`config.mk`:
```
export PLATFORM = ihp-sg13g2
export DESIGN_NAME = round_sequencer
export DESIGN_NICKNAME = d
export VERILOG_FILES = /design/src/rtl/round_pkg.sv /design/src/rtl/round_sequencer_lfsr16.sv /design/src/rtl/round_sequencer.sv
export SDC_FILE = /design/constraint.sdc
export NUM_CORES = 1
export LEC_CHECK = 0
export BUFFER_PORTS_ARGS = -buffer_cell sg13g2_buf_2
export CAP_MARGIN = 5
export CORE_MARGIN = 25
export CORE_UTILIZATION = 33
export DETAILED_ROUTE_END_ITERATION = 7
export GPL_TIMING_DRIVEN = 0
export SETUP_SLACK_MARGIN = 0.4
export SLEW_MARGIN = 5
export SYNTH_ARGS = -nofsm -noshare
export SYNTH_HDL_FRONTEND = slang
export SYNTH_HIERARCHICAL = 1
export SYNTH_SLANG_ARGS = --single-unit
```
`constraint.sdc`:
```
create_clock -name Clk -period 0.9 [get_ports Clk]
set_input_delay 0.09 -clock Clk [delete_from_list [all_inputs] [get_ports Clk]]
set_output_delay 0.09 -clock Clk [all_outputs]
set_load 0.01 [all_outputs]
```
`src/rtl/round_pkg.sv`:
```
// Shared types and constants for the round sequencer and its LFSR.
package round_pkg;

   typedef enum logic [2:0] {
      IDLE       = 3'd0,
      GEN        = 3'd1,
      WAIT_GUESS = 3'd2,
      CHECK      = 3'd3,
      WIN        = 3'd4,
      LOSE       = 3'd5
   } state_e;

   localparam logic [15:0] LFSR_MASK    = 16'hB400;
   localparam logic [15:0] DEFAULT_SEED = 16'hACE1;

   // One step of the right-shifting Galois LFSR (maximal length, never hits 0).
   function automatic logic [15:0] lfsr_step(input logic [15:0] v);
      return {1'b0, v[15:1]} ^ (v[0] ? LFSR_MASK : 16'h0000);
   endfunction

endpackage

```
`src/rtl/round_sequencer_lfsr16.sv`:
```
// Free-running 16-bit Galois LFSR; reusable random source for the game logic.
module lfsr16
   import round_pkg::*;
#(
   parameter logic [15:0] SEED = DEFAULT_SEED
) (
   input  logic        Clk,
   input  logic        Rst,
   output logic [15:0] Lfsr
);

   // An all-zero seed would lock the register, so it falls back to the default.
   localparam logic [15:0] SEED_EFF = (SEED == 16'h0000) ? DEFAULT_SEED : SEED;

   logic [15:0] lfsr_q;

   always_ff @(posedge Clk or negedge Rst) begin
      if (!Rst) lfsr_q <= SEED_EFF;
      else      lfsr_q <= lfsr_step(lfsr_q);
   end

   assign Lfsr = lfsr_q;

endmodule

```
`src/rtl/round_sequencer.sv`:
```
// Game-flow controller: rolls three random nibbles, captures the guess, scores it.
module round_sequencer
   import round_pkg::*;
#(
   parameter int          LIVES_INIT = 3,
   parameter int          WIN_SCORE  = 5,
   parameter logic [15:0] LFSR_SEED  = 16'hACE1
) (
   input  logic        Clk,
   input  logic        Rst,
   input  logic        Start,
   input  logic        Submit,
   input  logic [5:0]  Guess,
   input  logic        Compare,
   output logic [3:0]  Rng1,
   output logic [3:0]  Rng2,
   output logic [3:0]  Rng3,
   output logic [5:0]  LR,
   output logic [1:0]  Lives,
   output logic [3:0]  Score,
   output logic        Win,
   output logic        Lose,
   output logic        Busy,
   output logic [2:0]  State_dbg,
   output logic [15:0] Lfsr_dbg
);

   state_e      state_q, state_d;
   logic [3:0]  rng1_q, rng1_d, rng2_q, rng2_d, rng3_q, rng3_d;
   logic [5:0]  lr_q, lr_d;
   logic [1:0]  lives_q, lives_d;
   logic [3:0]  score_q, score_d;
   logic        start_hist_q, submit_hist_q;
   logic        start_ev, submit_ev;
   logic [15:0] lfsr_val;

   lfsr16 #(.SEED(LFSR_SEED)) u_lfsr (
      .Clk  (Clk),
      .Rst  (Rst),
      .Lfsr (lfsr_val)
   );

   assign start_ev  = Start  & ~start_hist_q;
   assign submit_ev = Submit & ~submit_hist_q;

   // History regs reset high so a button already held at release is not an event.
   always_ff @(posedge Clk or negedge Rst) begin
      if (!Rst) begin
         state_q       <= IDLE;
         rng1_q        <= '0;
         rng2_q        <= '0;
         rng3_q        <= '0;
         lr_q          <= '0;
         lives_q       <= '0;
         score_q       <= '0;
         start_hist_q  <= 1'b1;
         submit_hist_q <= 1'b1;
      end else begin
         state_q       <= state_d;
         rng1_q        <= rng1_d;
         rng2_q        <= rng2_d;
         rng3_q        <= rng3_d;
         lr_q          <= lr_d;
         lives_q       <= lives_d;
         score_q       <= score_d;
         start_hist_q  <= Start;
         submit_hist_q <= Submit;
      end
   end

   always_comb begin
      state_d = state_q;
      rng1_d  = rng1_q;
      rng2_d  = rng2_q;
      rng3_d  = rng3_q;
      lr_d    = lr_q;
      lives_d = lives_q;
      score_d = score_q;

      if (start_ev) begin
         lives_d = 2'(LIVES_INIT);
         score_d = '0;
         lr_d    = '0;
         state_d = GEN;
      end else begin
         case (state_q)
            GEN: begin
               rng1_d  = lfsr_val[3:0];
               rng2_d  = lfsr_val[7:4];
               rng3_d  = lfsr_val[11:8];
               state_d = WAIT_GUESS;
            end
            WAIT_GUESS: begin
               if (submit_ev) begin
                  lr_d    = Guess;
                  state_d = CHECK;
               end
            end
            // Compare is driven from the registered Rng/LR, so it is settled here.
            CHECK: begin
               if (!Compare) begin
                  score_d = score_q + 4'd1;
                  state_d = (score_q + 4'd1 == 4'(WIN_SCORE)) ? WIN : GEN;
               end else begin
                  lives_d = lives_q - 2'd1;
                  state_d = (lives_q == 2'd1) ? LOSE : WAIT_GUESS;
               end
            end
            default: state_d = state_q;
         endcase
      end
   end

   assign Rng1      = rng1_q;
   assign Rng2      = rng2_q;
   assign Rng3      = rng3_q;
   assign LR        = lr_q;
   assign Lives     = lives_q;
   assign Score     = score_q;
   assign Win       = (state_q == WIN);
   assign Lose      = (state_q == LOSE);
   assign Busy      = (state_q == GEN) || (state_q == CHECK);
   assign State_dbg = state_q;
   assign Lfsr_dbg  = lfsr_val;

endmodule

```
Word-level counts from Yosys, hierarchy flattened
Index checks and enable logic that the tools add are counted.
{"block": "op_classes", "n_addsub": 2, "n_eq_ne": 9, "muxes": 16, "bitwise": 6, "reduce_logical": 11}
{"cell": "$mux 6", "n": 3}
{"cell": "$mux 16", "n": 1}
{"cell": "$xor 15x16->16", "n": 1}
{"cell": "$mux 3", "n": 5}
{"cell": "$mux 4", "n": 3}
{"cell": "$reduce_and 2->1", "n": 5}
{"cell": "$pmux 3 s3", "n": 1}
{"cell": "$reduce_bool 2->1", "n": 4}
{"cell": "$eq 3x2->1 const B", "n": 2}
{"cell": "$eq 3x3->1 const B", "n": 2}
{"cell": "$mux 2", "n": 3}
{"cell": "$add 4x1->4 const B", "n": 1}
{"cell": "$eq 4x3->1 const B", "n": 1}
{"cell": "$reduce_bool 4->1", "n": 1}
{"cell": "$eq 3x1->1 const B", "n": 1}
{"cell": "$ne 3x3->1 const B", "n": 1}
{"cell": "$not 1->1", "n": 3}
{"cell": "$and 1x1->1", "n": 2}
{"cell": "$eq 2x1->1 const B", "n": 1}
{"cell": "$ne 2x1->1 const B", "n": 1}
{"cell": "$sub 2x1->2 const B", "n": 1}
{"cell": "$logic_or 1x1->1", "n": 1}
{"block": "totals", "reg_bits": 45, "inputBits": 11, "output_inout_bits": 46, "wordCells": 54}

Logic depth before layout (Yosys ltp)
{"block": "depth", "ltp_word": 6, "depth_mapped": 5, "ltp_nobuf": 5}

Hierarchy
The synthesis kept the hierarchy.
{"module": "round_sequencer", "n_inst": 1, "cells_per_inst": 114, "area_per_inst_um2": 2349.6, "seq_area_each_um2": 1420.7}
{"module": "lfsr16", "n_inst": 1, "cells_per_inst": 30, "area_per_inst_um2": 887.2, "seq_area_each_um2": 783.8}

Worst setup path after synthesis
Ideal clock, no wire load.
{"block": "synth_timing", "path_type": "reg2reg", "start": "register state_q[2], in the netlist State_dbg[2]", "end": "register rng1_q[0], in the netlist Rng1[0]", "setup_ns": 0.122, "t_arrival_ns": 0.777, "required_time_ns": 0.778, "slack_ns": 0.001, "path_stages_with_launch": 6, "n_path_buf": 1, "period_less_slack_ns": 0.899, "cell_sequence": "dfrbpq_1 inv_8 nand2_2 nor3_2 buf_8 mux2_1"}
{"block": "synth_between", "elab_chain_cells": 2}
{"element": "start, declared", "line_no": "round_sequencer.sv:28", "rtl": "state_e state_q, state_d;"}
{"element": "start signal, assigned", "line_no": "round_sequencer.sv:59", "rtl": "state_q <= state_d;"}
{"element": "$eq 3x1->1", "line_no": "round_sequencer.sv:86", "rtl": "case (state_q)"}
{"element": "$reduce_and 2->1 (no line)"}
{"element": "end signal, assigned", "line_no": "round_sequencer.sv:60", "rtl": "rng1_q <= rng1_d;"}
{"element": "end, declared", "line_no": "round_sequencer.sv:29", "rtl": "logic [3:0] rng1_q, rng1_d, rng2_q, rng2_d, rng3_q, rng3_d;"}
Every way passes these cells.
A chain may end at the register's enable or synchronous reset.

Worst setup path after layout
{"block": "layout_timing", "start": "register state_q[0], in the netlist State_dbg[0]", "end": "register lr_q[0], in the netlist LR[0]"}
{"block": "layout_between", "elab_chain_cells": 3}
{"element": "$eq 3x2->1", "line_no": "round_sequencer.sv:86"}
{"element": "$reduce_bool 2->1 (no line)"}
{"element": "$reduce_and 2->1 (no line)"}
{"element": "end signal, assigned", "line_no": "round_sequencer.sv:63", "rtl": "lr_q <= lr_d;"}
{"element": "end, declared", "line_no": "round_sequencer.sv:30", "rtl": "logic [5:0] lr_q, lr_d;"}
Every way passes these cells.

==> flow_metrics.tcl <==
set metrics [dict create \
    synth_warnings 4 \
    syn_nets 155 \
    pwr-share-comb 0.344 \
    dieArea_mm2 0.02221 \
    power.switching_mw 1.500 \
    grt_pass1_vias 1555 \
    clock_latency_ps 230 \
    drt_iter0_drc 89 \
    power.density_mw_per_mm2 1238 \
    rows 25 \
    p_sw_frac 0.2268 \
    final_area_mm2 0.005342 \
    regToRegStartpoint "State_dbg[0]$_DFFE_PN0P_" \
    diodes 0 \
    period_minus_slack_ps 945.9 \
    nNetsFinal 307 \
    setup_viol 20 \
    clockBufferDepth 2 \
    slew_headroom 0.9329 \
    hold_viol_final 0 \
    globalplace.congestion 0.5355 \
    cts_sinks 45 \
    crit_top_cell "buf_1" \
    syn_inst 144 \
    via_per_inst 4.824 \
    syn_to_final_growth_pct 65.02 \
    n_tap_cell 0 \
    drc 0 \
    path_cells "buf_8 -> nor4_2 -> buf_1 -> buf_1 -> buf_1 -> nand2b_2 -> a21oi_2" \
    path_max_fanout 3 \
    leakage_nw 294.0 \
    drive_gt1_frac 0.4817 \
    final.setup_skew_ps 6.562 \
    post_layout_nonfiller_instances 301 \
    violations "negative setup slack" \
    end_kind "register" \
    layout_common_cells "66 x buf_1, 37 x buf_8, 37 x buf_2" \
    core_area_mm2 0.009299 \
    antenna_found_initial 0 \
    grt_max_degree 9 \
    slew_viol_final 0 \
    min_period_over_period 1.051 \
    worst_pin_slew_ps 168.3 \
    setup_slack_ps -45.92 \
    overflow 0 \
    hold_class "primary input to register" \
    grt_usage 0.04773 \
    cts-buffers-inserted 9 \
    timing.fmax_ghz 1.057 \
    synthTopCellsByArea "dfrbpq_1 68%, mux2_1 6.2%, inv_1 3.4%" \
    io_buffer_count 56 \
    cts_tree "built" \
    cp.required_ps 1010 \
    wl_per_cell_um 25.85 \
    maxCapViolations 0 \
    placed_cell_area_mm2 0.003848 \
    hold_start "Guess[3]" \
    dp_cells 210 \
    rsz0062_at_grt "true" \
    fanout_violations 0 \
    initial_core_util 0.3481 \
    avgSynthCellArea_um2 22.48 \
    die_height_um 149.0 \
    cts_root_buf "buf_4" \
    worstPathArrival_ps 1060 \
    vdd_drop_max_mv 12.36 \
    status "finished, violations left" \
    p_seq_frac 0.523 \
    dpl.hpwl_um 5064 \
    startpoint_type "register" \
    die_w_um 149.0 \
    slowest_stage "dfrbpq_2" \
    synth.distinct_cells 27 \
    final_common_cell "buf_1" \
    netlist_area_mm2 0.003237 \
    yosys_register_bits 45 \
    wl_um 7782 \
    synth_top_cell_by_area "dfrbpq_1" \
    netlist.area_leader.share 0.6811 \
    vias 1452 \
    critical_path_class "register to register" \
    path_clk_slew_ps 50 \
    ios 57 \
    synth_seq_area_share 0.6811 \
    p_int_mw 5.113 \
    dr.pass1.iters 4 \
    grt_pass1_wl_um 11200 \
    worst_path_largest_cell_delay_ps 200 \
    cts_max_level 3 \
    clock_power_share 0.132 \
    ant_nets 0 \
    cp-startpoint "State_dbg[0]$_DFFE_PN0P_" \
]
## per-layer routing
layer | GRT usage | share of wire | vias to the layer above | wire length, um
Metal1 | - | - | 810 | -
Metal2 | 0.1341 | 0.64 | 632 | 4964
Metal3 | 0.06511 | 0.36 | 10 | 2788
Metal4 | 0 | 0.0036 | 0 | 28
Metal5 | 0 | 0 | - | 0
## final cells by class
class | count | area, um2
Fill cell | 499 | 3957
Sequential cell | 45 | 2248
Timing Repair Buffer | 141 | 1800
Multi-Input combinational cell | 74 | 909.0
Clock buffer | 13 | 159.7
Inverter | 21 | 154.2
Buffer | 4 | 54.43
Clock inverter | 3 | 16.33
## state kept, by name, summed over array words and instances (netlist names)
| register | flops |
|---|---|
| Rng2 | 4 |
| Score | 4 |
| State_dbg | 3 |
| start_hist_q | 1 |
| LR | 6 |
| Rng1 | 4 |
| u_lfsr/Lfsr | 16 |
| submit_hist_q | 1 |
| Rng3 | 4 |
| Lives | 2 |
## cell usage after synthesis (all sizes together)
cell	instances
nand2b	8
dfrbpq	45
inv	21
and2	2
a21oi	9
xor2	2
mux2	12
o21ai	4
nand3b	1
nor2b	1
nor2	8
xnor2	6
nor3	5
nand4	2
buf	4
nand2	11
nor4	3
## per-stage QoR
step                      setup slack (ps)    util  total power [mW]  hold slack, ps  TNS [ps]
after floorplan                      59.97       -             4.148           140.8         0
after global placement              -26.55  0.4060             4.692           197.0    -223.7
after detailed placement            -287.7  0.4139             4.725           204.9     -5754
after CTS                           -77.29  0.5239             6.030           15.44    -956.0
after global routing                -110.4  0.5744             6.916           7.688     -2087
final                               -45.92  0.5744             6.614           28.23    -617.2
## power by group through the flow
stage	Sequential (mW)	Combinational (mW)	Clock [mW]
floorplan	3.51	0.639	0
global placement	3.46	1.23	0
detailed placement	3.46	1.27	0
CTS	3.41	1.72	0.901
global route	3.49	2.44	0.990
finish	3.46	2.28	0.874
## critical path: cells and delay by family, from the launching register on
family,cells,cell delay [ps]
AOI/OAI and AO/OA,1,60
buffers and inverters,4,310
DFF,1,200
and+or+nand+nor,2,260
## timing repair
item,CTS,global route
setup endpoints to repair,113,81
pin swaps,7,6
hold buffers,2,0
resized for setup,69,38
setup buffers,46,27
gates cloned,0,0
hold endpoints to repair,2,0
## logic make-up after synthesis
| group | share of synthesized area |
|---|---|
| DFF | 0.6811 |
| AOI/OAI and AO/OA | 0.03812 |
| buffers and inverters | 0.05605 |
| and+or+nand+nor | 0.1211 |
| muxes | 0.06783 |
| xor gates and xnor gates | 0.03587 |
## final timing paths
kind,to,slack [ps],cells after the start
worst max-delay path,LR[0]$_DFFE_PN0P_,-50,7
worst min-delay path,LR[3]$_DFFE_PN0P_,30,3
worst max register to register,LR[0]$_DFFE_PN0P_,-50,7
worst min register to register,u_lfsr/Lfsr[6]$_DFF_PN1_,300,1
max in group asynchronous,Rng2[2]$_DFFE_PN0P_,410,4
min in group asynchronous,submit_hist_q$_DFF_PN1_,200,2
(Power assumes the default switching activity.)
